==> src/rtl/pipeline_interlock_if.sv <==
// Handshake bundle between the ID stage / control decoder and the hazard
// interlock.
//   master: drives the ID instruction fields and receives the interlock results.
//   slave : the interlock itself.
// Signals:
//   id_valid, id_rs, id_rt, id_uses_rs, id_uses_rt, id_we, id_rd : ID instruction
//   stall, bubble, sb_valid                                       : interlock outputs
//   stall_cnt, hazard_cnt : statistics, present only when INTERLOCK_STATS_EN is defined
interface pipeline_interlock_if #(
    parameter int REG_AW = 5,
    parameter int CNT_W  = 16
);
    logic              id_valid;
    logic [REG_AW-1:0] id_rs;
    logic [REG_AW-1:0] id_rt;
    logic              id_uses_rs;
    logic              id_uses_rt;
    logic              id_we;
    logic [REG_AW-1:0] id_rd;
    logic              stall;
    logic              bubble;
    logic [2:0]        sb_valid;
`ifdef INTERLOCK_STATS_EN
    logic [CNT_W-1:0]  stall_cnt;
    logic [CNT_W-1:0]  hazard_cnt;

    modport master (
        output id_valid, id_rs, id_rt, id_uses_rs, id_uses_rt, id_we, id_rd,
        input  stall, bubble, sb_valid, stall_cnt, hazard_cnt
    );
    modport slave (
        input  id_valid, id_rs, id_rt, id_uses_rs, id_uses_rt, id_we, id_rd,
        output stall, bubble, sb_valid, stall_cnt, hazard_cnt
    );
`else
    modport master (
        output id_valid, id_rs, id_rt, id_uses_rs, id_uses_rt, id_we, id_rd,
        input  stall, bubble, sb_valid
    );
    modport slave (
        input  id_valid, id_rs, id_rt, id_uses_rs, id_uses_rt, id_we, id_rd,
        output stall, bubble, sb_valid
    );
`endif
endinterface

==> src/rtl/pipeline_interlock.sv <==
// RAW hazard interlock for the 5-stage MIPS pipeline.
// A 3-entry scoreboard (EX, MEM, WB) shadows the in-flight register writes.
// When an ID source register matches any valid entry, the interlock holds
// PC and ID and injects a zero control word into CTRL1.
// Ports:
//   clk  : system clock, rising edge
//   rst  : synchronous reset, active low
//   bus  : pipeline_interlock_if.slave (ID fields in; stall/bubble/sb_valid out)
// Optional build macro INTERLOCK_STATS_EN adds the saturating stall_cnt and
// hazard_cnt counters. Without it the counters and their logic are absent.
module pipeline_interlock #(
    parameter int REG_AW = 5,
    parameter int CNT_W  = 16
) (
    input  logic                 clk,
    input  logic                 rst,
    pipeline_interlock_if.slave  bus
);
    localparam int STAGES = 3;

    typedef struct packed {
        logic              v;
        logic [REG_AW-1:0] rd;
    } sb_entry_t;

    // Index 0 = EX, 1 = MEM, 2 = WB.
    sb_entry_t [STAGES-1:0] sb;
    logic      [STAGES-1:0] hit_rs, hit_rt;
    logic                   hazard;

    for (genvar i = 0; i < STAGES; i++) begin : g_match
        assign hit_rs[i] = sb[i].v && (sb[i].rd == bus.id_rs);
        assign hit_rt[i] = sb[i].v && (sb[i].rd == bus.id_rt);
    end

    // r0 is never tracked, so it never matches. The register file is not
    // write-through, which means a WB-stage hit still stalls.
    assign hazard = bus.id_valid &&
                    ((bus.id_uses_rs && (bus.id_rs != '0) && (|hit_rs)) ||
                     (bus.id_uses_rt && (bus.id_rt != '0) && (|hit_rt)));

    assign bus.stall    = hazard;
    assign bus.bubble   = hazard;
    assign bus.sb_valid = {sb[2].v, sb[1].v, sb[0].v};

    // EX/MEM/WB never freeze. While stalled, a bubble enters EX, so every
    // stall drains out within 3 cycles.
    always_ff @(posedge clk) begin
        if (!rst) begin
            sb <= '0;
        end else begin
            sb[2]    <= sb[1];
            sb[1]    <= sb[0];
            sb[0].v  <= !hazard && bus.id_valid && bus.id_we && (bus.id_rd != '0);
            sb[0].rd <= bus.id_rd;
        end
    end

`ifdef INTERLOCK_STATS_EN
    logic stall_q;

    always_ff @(posedge clk) begin
        if (!rst) begin
            stall_q        <= 1'b0;
            bus.stall_cnt  <= '0;
            bus.hazard_cnt <= '0;
        end else begin
            stall_q <= hazard;
            if (hazard && !(&bus.stall_cnt))
                bus.stall_cnt <= bus.stall_cnt + 1'b1;
            // Count an episode once, on its first stalled cycle.
            if (hazard && !stall_q && !(&bus.hazard_cnt))
                bus.hazard_cnt <= bus.hazard_cnt + 1'b1;
        end
    end
`endif
endmodule

==> src/flat_wrapper.sv <==
// flat-port wrapper written by rule: the top's interface ports become plain ports
module pipeline_interlock_flat 
#(
    parameter int REG_AW = 5,
    parameter int CNT_W  = 16
)
  (clk, rst, bus_id_valid, bus_id_rs, bus_id_rt, bus_id_uses_rs, bus_id_uses_rt, bus_id_we, bus_id_rd, bus_stall, bus_bubble, bus_sb_valid);
  pipeline_interlock_if #(.REG_AW(REG_AW), .CNT_W(CNT_W)) bus_i ();
  input  logic clk;
  input  logic rst;
  input wire logic [$bits(bus_i.id_valid)-1:0] bus_id_valid;
  input wire logic [$bits(bus_i.id_rs)-1:0] bus_id_rs;
  input wire logic [$bits(bus_i.id_rt)-1:0] bus_id_rt;
  input wire logic [$bits(bus_i.id_uses_rs)-1:0] bus_id_uses_rs;
  input wire logic [$bits(bus_i.id_uses_rt)-1:0] bus_id_uses_rt;
  input wire logic [$bits(bus_i.id_we)-1:0] bus_id_we;
  input wire logic [$bits(bus_i.id_rd)-1:0] bus_id_rd;
  output wire logic [$bits(bus_i.stall)-1:0] bus_stall;
  output wire logic [$bits(bus_i.bubble)-1:0] bus_bubble;
  output wire logic [$bits(bus_i.sb_valid)-1:0] bus_sb_valid;
  assign bus_i.id_valid = bus_id_valid;
  assign bus_i.id_rs = bus_id_rs;
  assign bus_i.id_rt = bus_id_rt;
  assign bus_i.id_uses_rs = bus_id_uses_rs;
  assign bus_i.id_uses_rt = bus_id_uses_rt;
  assign bus_i.id_we = bus_id_we;
  assign bus_i.id_rd = bus_id_rd;
  assign bus_stall = bus_i.stall;
  assign bus_bubble = bus_i.bubble;
  assign bus_sb_valid = bus_i.sb_valid;
  pipeline_interlock #(.REG_AW(REG_AW), .CNT_W(CNT_W)) u_core (.clk(clk), .rst(rst), .bus(bus_i));
endmodule
==> config.mk <==
export PLATFORM = asap7
export DESIGN_NAME = pipeline_interlock_flat
export DESIGN_NICKNAME = d
export VERILOG_FILES = /design/src/rtl/pipeline_interlock_if.sv /design/src/rtl/pipeline_interlock.sv /design/src/flat_wrapper.sv
export SDC_FILE = /design/constraint.sdc
export NUM_CORES = 1
export LEC_CHECK = 0
export ABC_CLOCK_PERIOD_IN_PS = 210
export BUFFER_PORTS_ARGS = -buffer_cell BUFx2_ASAP7_75t_R
export CAP_MARGIN = 5
export CORE_ASPECT_RATIO = 1.75
export CORE_MARGIN = 1
export CORE_UTILIZATION = 49
export CORNER = TC
export CTS_CLUSTER_SIZE = 14
export DETAILED_ROUTE_END_ITERATION = 6
export HOLD_SLACK_MARGIN = 5.0
export PLACE_DENSITY = 0.86
export SYNTH_ARGS = -nofsm -noshare
export SYNTH_HDL_FRONTEND = slang
export SYNTH_SLANG_ARGS = --single-unit
==> constraint.sdc <==
# times in ps, capacitances in fF
create_clock -name clk -period 210 [get_ports clk]
set_input_delay 21 -clock clk [delete_from_list [all_inputs] [get_ports clk]]
set_output_delay 21 -clock clk [all_outputs]
set_load 3 [all_outputs]
==> results of run 1 <==
[cell type report]
cell class	instances	area, um2
timing repair buffer	38	2.974
tap	54	1.575
clock buffer	3	0.2187
sequential	18	5.249
fill	163	10.73
inverter	13	0.6707
multi-input combinational	70	8.894
[kinds of logic after synthesis]
| logic type | Yosys count | synth area share, % |
|---|---|---|
| flip-flops | 18 | 34.42 |
| AND/OR/NAND/NOR | 34 | 21.13 |
| buffers and inverters | 19 | 7.266 |
| XOR/XNOR | 29 | 31.74 |
| AO/OA/AOI/OAI | 7 | 5.449 |
[cells in the final DEF (no fill, tap or decap)]
cell type and count:
AND2x2 20, AND3x1 3, AND4x1 6, AO22x1 1
AO22x2 1, AOI21x1 1, BUFx2 31, BUFx3 9
BUFx6f 1, DFFHQNx1 18, INVx1 12, INVx8 1
NAND2x1 1, NOR3x1 1, OA211x2 2, OA21x2 2
OR5x1 3, XOR2x1 13, XOR2x2 16
[flip-flops by register name, indices dropped and copies added, names as in the netlist]
signal and cells:
u_core.sb 15, u_core.bus.sb_valid 3
[worst max-delay path: stages, from the launching register on]
cell and delay [ps]:
DFFHQNx1 65, XOR2x2 39, AND4x1 29, AO22x1 24, OA211x2 28, OA21x2 24, BUFx3 21
[layer usage]
| metal | vias up | wire length (um) | share of wire [%] | track usage (%) |
|---|---|---|---|---|
| M1 | 389 | - | - | - |
| M2 | 547 | 77 | 27 | 9.174 |
| M3 | 53 | 166 | 59 | 15.53 |
| M4 | 13 | 24 | 8.5 | 2.172 |
| M5 | 0 | 13 | 4.6 | 3.786 |
| M6 | 0 | 0 | 0 | 0 |
| M7 | - | 0 | 0 | 0 |
[worst min path at each step]
stage	start	end
floorplan	bus_id_rd[3]	u_core.sb[3]
global placement	bus_id_rd[3]	u_core.sb[3]
detailed placement	bus_id_rd[0]	u_core.sb[0]
CTS	bus_id_rd[2]	u_core.sb[2]
global route	bus_id_rd[0]	u_core.sb[0]
finish	bus_id_rd[4]	u_core.sb[4]
[per-stage QoR]
| step | setup slack, ps | hold slack (ps) |
|---|---|---|
| final | -87.85 | 10.19 |
| after global routing | -94.33 | 7.788 |
| after CTS | -90.32 | 9.337 |
| after detailed placement | -36.44 | 46.40 |
| after floorplan | -37.38 | 28.03 |
| after global placement | -34.23 | 45.82 |
[power groups by stage]
stage / combinational [mW] / sequential [mW] / clock (mW)
5_1_grt: 0.0482 / 0.109 / 0.0476
4_1_cts: 0.0462 / 0.109 / 0.0449
2_1_floorplan: 0.0292 / 0.113 / 0
3_5_place_dp: 0.0445 / 0.113 / 0
6_report: 0.0466 / 0.109 / 0.0444
3_3_place_gp: 0.0437 / 0.113 / 0
[repair_timing]
action | in CTS | in global routing
resized for setup | 2 | 0
setup endpoints to repair | 3 | 3
endpoints found under the hold margin | 5 | 0
pin swaps | 1 | 1
setup buffers | 0 | 1
hold buffers | 5 | 0
==> out/qor.csv, run 1 <==
stage,metric,value,unit
run_status,run_status,finished with violations,
run_status,failed_checks,negative setup slack,
pwr,seqPwrFrac,54.4,%
logic_synthesis,synthFlopType,DFFHQNx1,
floorplan,start_util,50.31,%
global_route,grt_pass1_vias,1048,
finish,area_growth,28.39,%
critical_path,cp-endpoint,bus_bubble,
sta,fin_tns_setup,-188.9,ps
logic_synthesis,syn-num-nets,128,
floorplan,rows,27,
pwr,clkPwrFrac,22.3,%
global_route,grt_use_total,6.473,%
logic_synthesis,syn_area,15.25,um2
sta,period_needed,297.8,ps
clocking,clock-sinks,18,
floorplan,die_w,6.217,um
sta,max-slew-margin-rel,82.11,%
pwr,pwr_density_cell,10190,mW/mm2
min_path,hold_path.class,in -> reg,
clocking,cts_max_level,1,
logic_synthesis,yosys.area.top_type,DFFHQNx1,
placement,dp.cells,187,
pwr,power.total,199.5,uW
detailed_routing,routed_wl,282,um
pwr,p_int,148.0,uW
sta,tightestPinTransition,57.23,ps
logic_synthesis,ys_seq_area_share,34.42,%
job,cap_violations,0,
logic_synthesis,netlist_top_cells_count,"AND2x2 (20), DFFHQNx1 (18), XOR2x2 (16)",
floorplan,fp.coreArea,30.31,um2
global_route,grt_pass1_wl,445,um
finish,final_area,19.58,um2
sta,hold_viol,0,
finish,antenna_cells,0,
critical_path,startpoint,u_core.sb[12],
logic_synthesis,yosys_warnings,1,
logic_synthesis,synth_cells,107,
clocking,cts_tree,done,
clocking,clk_pin_slew,30,ps
detailed_routing,wire_per_inst,1.439,um
global_route,grt.overflow.total,0,
clocking,cts_root_buf,BUFx2,
detailed_routing,via_per_inst,5.112,
critical_path,critical_path_class,reg -> out,
logic_synthesis,synth-seq-cells,18,
critical_path,rr_endpoint,u_core.bus.sb_valid[0],
floorplan,io-pin-count,26,
placement,place_area,18.88,um2
detailed_routing,drc,0,
floorplan,die-area,58.32,um2
finish,instances_no_fill,196,
finish,drive_above_1_share,58.45,%
logic_synthesis,synth_cell_types,17,
critical_path,regToRegSetupSlack,-13,ps
pwr,power_switching,51.55,uW
placement,place.gp.congestion,0.4946,
logic_synthesis,async_flop_share,0,%
min_path,min_path_cells,3,
pwr,combPwrFrac,23.3,%
critical_path,worstPathRequired,189,ps
logic_synthesis,synth_top_area_share,34.42,%
placement,place_hpwl,242.3,um
detailed_routing,dr.pass1.iters,2,
logic_synthesis,syn_area_per_cell,0.1425,um2
critical_path,r2r_cells,6,
sta,drv_slew,0,
sta,clock_skew,3.430,ps
detailed_routing,antenna_left,0,
sta,fin_ws,-87.85,ps
pwr,ir_drop,0.002531,V
critical_path,worstSetupEndpointType,output pin,
critical_path,worstReg2RegStart,u_core.sb[1],
sta,clock.fmax,3357,MHz
critical_path,crit_arrival,277,ps
global_route,grt_max_degree,19,
sta,post-route-period-util,141.8,%
detailed_routing,num_vias,1002,
sta,grt_setup_unrepaired,yes,
pwr,p_sw_share,25.84,%
clocking,insertion_delay,45,ps
pwr,power_leakage,16.54,nW
floorplan,die_h,9.380,um
finish,fin_util,64.60,%
critical_path,cp_max_fo,2,
placement,io_buffers,25,
detailed_routing,first_iter_violations,9,
clocking,clock_path_buffers,2,
logic_synthesis,synth.most_common_cell,AND2x2,
finish,num-nets-final,165,
clocking,cts-buffers-inserted,3,
logic_synthesis,ys_top_cells_by_area,"DFFHQNx1 (34%), XOR2x2 (17%), XOR2x1 (15%)",
sta,setup_violations,3,
critical_path,critPathLaunchType,flip-flop,
Power figures use the tool's default switching activity.
==> run 2: changes to the inputs <==
--- a/config.mk
+++ b/config.mk
@@ -16,6 +16,7 @@
 export DETAILED_ROUTE_END_ITERATION = 6
 export HOLD_SLACK_MARGIN = 5.0
 export PLACE_DENSITY = 0.86
+export SETUP_SLACK_MARGIN = 30.0
 export SYNTH_ARGS = -nofsm -noshare
 export SYNTH_HDL_FRONTEND = slang
 export SYNTH_SLANG_ARGS = --single-unit
==> run 2 against run 1 <==
Against the previous run: the run still ends with negative setup slack unresolved; critical path depth unchanged; register-to-register slack about the same; clock power down 1%; via count up 1.0%; combinational power up 4%; worst setup slack worse by 3.6 ps; first-iteration DRC count up 130%; maximum frequency down 1.2%; wire length up 0.35%; critical endpoint is now bus_stall; highest routed layer unchanged.
==> out/qor.csv, run 2 (same netlist as run 1, synthesis figures left out) <==
stage,metric,value,unit,change
run_status,run_status,finished with violations,,
run_status,failed_checks,negative setup slack,,
sta,hold_viol,0,,unchanged
critical_path,crit_arrival,280,ps,+4 ps
pwr,pwr_density_cell,9967,mW/mm2,-2.2%
pwr,ir_drop,0.002906,V,+15%
floorplan,die-area,58.32,um2,unchanged
min_path,min_path_cells,3,,unchanged
floorplan,start_util,50.31,%,unchanged
finish,fillers,155,,-4.9%
sta,fin_tns_setup,-197.3,ps,-8.364 ps
sta,clock.fmax,3317,MHz,-1.2%
critical_path,cp_max_fo,3,,+1
placement,io_buffers,25,,unchanged
sta,clock_skew,3.430,ps,-0.0001100 ps
clocking,cts_max_level,1,,unchanged
finish,antenna_cells,0,,unchanged
floorplan,rows,27,,unchanged
critical_path,worstReg2RegStart,u_core.sb[4],,
critical_path,worstPathRequired,189,ps,about the same
finish,instances_no_fill,200,,+2.0%
global_route,grt_pass1_vias,1057,,+0.86%
clocking,cts-buffers-inserted,3,,unchanged
job,cap_violations,0,,unchanged
finish,largest_reg_flops,15,,unchanged
floorplan,die_h,9.380,um,unchanged
global_route,grt_pass1_wl,451,um,+1.3%
sta,drv_slew,0,,unchanged
placement,dp.cells,189,,+1.1%
global_route,grt_use_total,6.355,%,-0.12 points
detailed_routing,drc,0,,unchanged
sta,grt_setup_unrepaired,yes,,
critical_path,path_cells,XOR2x2 -> AND4x1 -> AO22x2 -> OA211x2 -> OA21x2 -> BUFx6f,,
detailed_routing,wire_per_inst,1.415,um,-1.7%
sta,tightestPinTransition,58.02,ps,+0.7849 ps
finish,multi_input_area,8.894,um2,unchanged
finish,top_register,u_core.sb,,
clocking,cts_tree,done,,
critical_path,critPathLaunchType,flip-flop,,
sta,post-route-period-util,143.6,%,+1.7 points
min_path,hold_start,bus_id_rd[0],,
detailed_routing,num_vias,1012,,+1.0%
critical_path,max_stage_delay,68,ps,+3 ps
finish,area_growth,32.02,%,
detailed_routing,routed_wl,283,um,+0.35%
sta,period_needed,301.5,ps,+3.610 ps
clocking,insertion_delay,44,ps,about the same
critical_path,r2r_cells,6,,unchanged
clocking,clk_pin_slew,29,ps,about the same
placement,place_hpwl,240.7,um,-0.66%
critical_path,worstSetupEndpointType,output pin,,
finish,num-nets-final,169,,+2.4%
placement,place.gp.congestion,0.5032,,+1.7%
critical_path,cp_slowest_cell,DFFHQNx1,,
critical_path,rr_endpoint,u_core.bus.sb_valid[0],,
floorplan,die_w,6.217,um,unchanged
min_path,whs_endpoint,u_core.sb[0],,
sta,fin_ws,-91.46,ps,-3.610 ps
detailed_routing,dr.pass1.iters,4,,+2
critical_path,critical_path_class,reg -> out,,
global_route,grt_max_degree,19,,unchanged
floorplan,fp.coreArea,30.31,um2,unchanged
clocking,clock_path_buffers,2,,unchanged
finish,drive_above_1_share,59.59,%,+1.1 points
clocking,cts_root_buf,BUFx2,,
finish,final_common_cell,BUFx2,,
floorplan,io-pin-count,26,,unchanged
pwr,power_leakage,17.80,nW,+7.6%
detailed_routing,via_per_inst,5.060,,-1.0%
min_path,hold_path.class,in -> reg,,
finish,register_area,5.249,um2,unchanged
finish,fin_util,66.43,%,+1.8 points
detailed_routing,first_iter_violations,21,,+12
detailed_routing,antenna_left,0,,unchanged
clocking,clock-sinks,18,,unchanged
sta,max-slew-margin-rel,81.87,%,-0.25 points
global_route,grt.overflow.total,0,,unchanged
finish,final_cell_mix,"BUFx2 (29), AND2x2 (20), DFFHQNx1 (18)",,
sta,setup_violations,3,,unchanged
critical_path,regToRegSetupSlack,-15,ps,about the same
run 2: worst max-delay path by stage:
stage | from | endpoint | slack [ps]
floorplan | u_core.sb[10] | bus_stall | -37
global placement | u_core.sb[7] | bus_bubble | -37
detailed placement | u_core.sb[10] | bus_stall | -42
CTS | u_core.sb[10] | bus_stall | -92
global route | u_core.sb[2] | bus_stall | -98
finish | u_core.sb[9] | bus_stall | -91
run 2: timing repair:
| item | CTS | global route |
|---|---|---|
| hold buffers | 5 | 0 |
| endpoints found under the setup margin | 4 | 5 |
| resized for setup | 7 | 3 |
| pin swaps | 2 | 8 |
| hold endpoints to repair | 5 | 0 |
| setup buffers | 2 | 1 |
run 2: power breakdown:
part / switching (mW) / internal (mW)
Sequential: 0.00446 / 0.104
Clock: 0.0288 / 0.0149
Combinational: 0.0179 / 0.0305
Total: 0.0512 / 0.150
run 2: final cells by class:
| type | instances | area share [%] |
|---|---|---|
| Timing Repair Buffer | 42 | 17.52 |
| Tap cell | 54 | 7.820 |
| Clock buffer | 3 | 1.086 |
| Inverter | 13 | 3.331 |
| Sequential cell | 18 | 26.07 |
| Multi-Input combinational cell | 70 | 44.17 |
run 2: critical path: cells and delay by family (launching register included):
family | cells | cell delay (ps)
DFF | 1 | 68
AOI/OAI and AO/OA | 3 | 76
and+or+nand+nor | 1 | 31
buffers and inverters | 1 | 19
xor gates and xnor gates | 1 | 41
run 2: per-layer routing:
layer	global-route usage [%]	vias up	wire, um
M1	-	397	-
M7	0	-	0
M3	14.57	63	160
M2	10.28	536	76
M4	1.707	16	28
M6	0	0	0
M5	3.714	0	18
run 2: stage by stage:
stage          hold slack [ps]  power, mW  setup WS (ps)  area, um2
2_1_floorplan            28.03     0.1417         -37.38      15.32
3_3_place_gp             45.97     0.1574         -36.87      19.00
3_5_place_dp             46.49     0.1586         -42.11      19.00
4_1_cts                  10.11     0.2007         -92.06      19.92
5_1_grt                  8.088     0.2060         -98.49      20.14
6_report                 10.50     0.2007         -91.46      20.14
==> run 3: changes to the inputs <==
--- a/config.mk
+++ b/config.mk
@@ -7,16 +7,14 @@
 export LEC_CHECK = 0
 export ABC_CLOCK_PERIOD_IN_PS = 210
 export BUFFER_PORTS_ARGS = -buffer_cell BUFx2_ASAP7_75t_R
-export CAP_MARGIN = 5
 export CORE_ASPECT_RATIO = 1.75
-export CORE_MARGIN = 1
+export CORE_MARGIN = 1.2
 export CORE_UTILIZATION = 49
 export CORNER = TC
 export CTS_CLUSTER_SIZE = 14
 export DETAILED_ROUTE_END_ITERATION = 6
 export HOLD_SLACK_MARGIN = 5.0
 export PLACE_DENSITY = 0.86
-export SETUP_SLACK_MARGIN = 30.0
 export SYNTH_ARGS = -nofsm -noshare
 export SYNTH_HDL_FRONTEND = slang
 export SYNTH_SLANG_ARGS = --single-unit
==> run 3 against run 2 <==
Against the previous run: wire length fell by 0.71%; die area rose by 11%; global-route usage down 0.74 points; worst hold slack got worse by 1.8 ps; final cell count is 2.5% lower; clock skew grew 0.082 ps; register-to-register slack worse by 3 ps; highest routed layer unchanged; non-clock buffer count is 4 lower; critical path depth stayed put; the flow still finishes with violations (negative setup slack); sequential share of layout area is 0.74 points higher; worst setup slack worse by 1.6 ps; flip-flop and latch count did not move.
==> out/qor.csv, run 3 (same netlist as run 1, synthesis figures left out) <==
stage,metric,value,unit,change
min_path,hold_path.class,in -> reg,,
sta,clock_skew,3.512,ps,+0.08166 ps
critical_path,worstSetupEndpointType,output pin,,
detailed_routing,routed_wl,281,um,-0.71%
sta,drv_slew,0,,unchanged
clocking,clock-sinks,18,,unchanged
global_route,grt_pass1_vias,992,,-6.1%
sta,period_needed,303.1,ps,+1.604 ps
sta,fin_tns_setup,-203.7,ps,-6.401 ps
pwr,power.total,209.6,uW,+4.4%
global_route,grt.overflow.total,0,,unchanged
finish,final_common_cell,BUFx2,,
clocking,cts_max_level,1,,unchanged
finish,top_register,u_core.sb,,
floorplan,rows,26,,-3.7%
run_status,run_status,finished with violations,,
pwr,p_sw_share,25.50,%,about the same
floorplan,start_util,52.25,%,+1.9 points
sta,max-slew-margin-rel,81.01,%,-0.86 points
pwr,clkPwrFrac,26.2,%,+4.4 points
floorplan,die_w,6.617,um,+6.4%
critical_path,critPathLaunchType,flip-flop,,
sta,clock.fmax,3300,MHz,-0.53%
sta,setup_violations,3,,unchanged
floorplan,io-pin-count,26,,unchanged
floorplan,fp.coreArea,29.19,um2,-3.7%
finish,antenna_cells,0,,unchanged
clocking,clk_pin_slew,31,ps,+2 ps
critical_path,r2r_cells,6,,unchanged
clocking,cts_root_buf,BUFx2,,
pwr,power_leakage,16.58,nW,-6.9%
detailed_routing,via_per_inst,4.944,,-2.3%
critical_path,startpoint,u_core.sb[1],,
clocking,insertion_delay,45,ps,about the same
critical_path,worstReg2RegStart,u_core.sb[1],,
placement,place_area,18.68,um2,-1.7%
critical_path,worstPathRequired,189,ps,about the same
global_route,grt_use_total,5.613,%,-0.74 points
pwr,pwr_density_cell,10700,mW/mm2,+7.4%
floorplan,die_h,9.780,um,+4.3%
placement,place_hpwl,241.9,um,+0.50%
detailed_routing,wl_m2,88,um,+16%
sta,post-route-period-util,144.3,%,+0.76 points
min_path,min_path_cells,3,,unchanged
critical_path,cp_max_fo,3,,unchanged
critical_path,critical_path_class,reg -> out,,
pwr,p_int,156.1,uW,+4.4%
detailed_routing,dr.pass1.iters,2,,-2
floorplan,die-area,64.71,um2,+11%
job,cap_violations,0,,unchanged
global_route,grt_max_degree,19,,unchanged
detailed_routing,wl_m4,20,um,-29%
pwr,power_switching,53.45,uW,+4.5%
critical_path,cp-endpoint,bus_bubble,,
detailed_routing,wire_per_inst,1.441,um,+1.8%
sta,grt_setup_unrepaired,yes,,
detailed_routing,wl_m3,165,um,+3.1%
detailed_routing,drc,0,,unchanged
critical_path,crit_arrival,282,ps,+2 ps
sta,hold_viol,0,,unchanged
finish,fillers,144,,-7.1%
sta,fin_ws,-93.06,ps,-1.604 ps
placement,place.gp.congestion,0.4873,,-3.2%
finish,final_area,19.58,um2,-2.8%
finish,fin_util,67.08,%,+0.66 points
detailed_routing,antenna_left,0,,unchanged
critical_path,regToRegSetupSlack,-18,ps,-3 ps
min_path,hold_start,bus_id_rd[3],,
placement,io_buffers,25,,unchanged
finish,drive_above_1_share,58.74,%,-0.85 points
finish,largest_reg_flops,15,,unchanged
run_status,failed_checks,negative setup slack,,
pwr,ir_drop,0.002972,V,+2.3%
global_route,grt_pass1_wl,452,um,+0.22%
finish,final_cell_mix,"BUFx2 (31), AND2x2 (20), DFFHQNx1 (18)",,
critical_path,rr_endpoint,u_core.bus.sb_valid[0],,
finish,num-nets-final,165,,-2.4%
clocking,cts_tree,done,,
clocking,cts-buffers-inserted,3,,unchanged
clocking,clock_path_buffers,2,,unchanged
pwr,seqPwrFrac,51.7,%,-2.4 points
finish,area_growth,28.39,%,
detailed_routing,first_iter_violations,19,,-9.5%
detailed_routing,num_vias,964,,-4.7%
pwr,combPwrFrac,22.1,%,-2.0 points
sta,tightestPinTransition,60.76,ps,+2.745 ps
==> run 3: cell types whose count changed in the layout (fill, tap and decap cells not counted) <==
| cell | delta |
|---|---|
| BUFx4f | +1 |
| BUFx6f | -4 |
| BUFx2 | +2 |
| BUFx3 | -2 |
==> run 3: layout make-up <==
type                    instances  area, um2  share of cell area, %
clock buffers                   4     0.3353                  1.713
multi-input cells              70      8.894                  45.42
flip-flops and latches         18      5.249                  26.81
well taps                      52      1.516                  7.744
repair buffers                 38      2.916                  14.89
inverters                      13     0.6707                  3.425
==> run 3: per-stage QoR <==
| stage | hold slack (ps) | instances | worst slack [ps] |
|---|---|---|---|
| floorplan | 28.03 | 107 | -37.38 |
| CTS | 6.918 | 194 | -96.56 |
| finish | 8.748 | 195 | -93.06 |
| global route | 6.752 | 195 | -101.4 |
| global placement | 45.96 | 184 | -38.31 |
| detailed placement | 46.17 | 184 | -42.50 |
==> run 3: worst min path at each step <==
stage / to
floorplan: u_core.sb[3]
global placement: u_core.sb[2]
detailed placement: u_core.sb[3]
CTS: u_core.bus.sb_valid[0]
global route: u_core.sb[3]
finish: u_core.sb[3]
==> run 3: repair_timing <==
action | in CTS | in global routing
hold endpoints to repair | 5 | 0
gates resized for setup | 2 | 0
hold buffers | 5 | 0
endpoints found under the setup margin | 3 | 3
pin swaps | 9 | 3
setup buffers | 1 | 1
==> run 3: power by group through the flow <==
stage / Sequential [mW] / Clock (mW) / Combinational, mW
final: 0.108 / 0.0550 / 0.0463
after global routing: 0.109 / 0.0583 / 0.0483
after detailed placement: 0.113 / 0 / 0.0441
after CTS: 0.108 / 0.0558 / 0.0463
after global placement: 0.113 / 0 / 0.0434
after floorplan: 0.113 / 0 / 0.0292
==> run 3: critical path, stage by stage (launching register included) <==
cell,delay (ps)
DFFHQNx1,73
XOR2x1,32
AND4x1,21
AO22x1,27
OA211x2,34
OA21x2,27
BUFx3,21
==> run 3: routing by layer <==
layer  vias up  GRT usage, %  share of wire, %
M4          10         1.728               7.1
M6           0             0                 0
M2         517         9.875                31
M7           -             0                 0
M1         394             -                 -
M3          43         13.31                59
M5           0         1.769               2.8
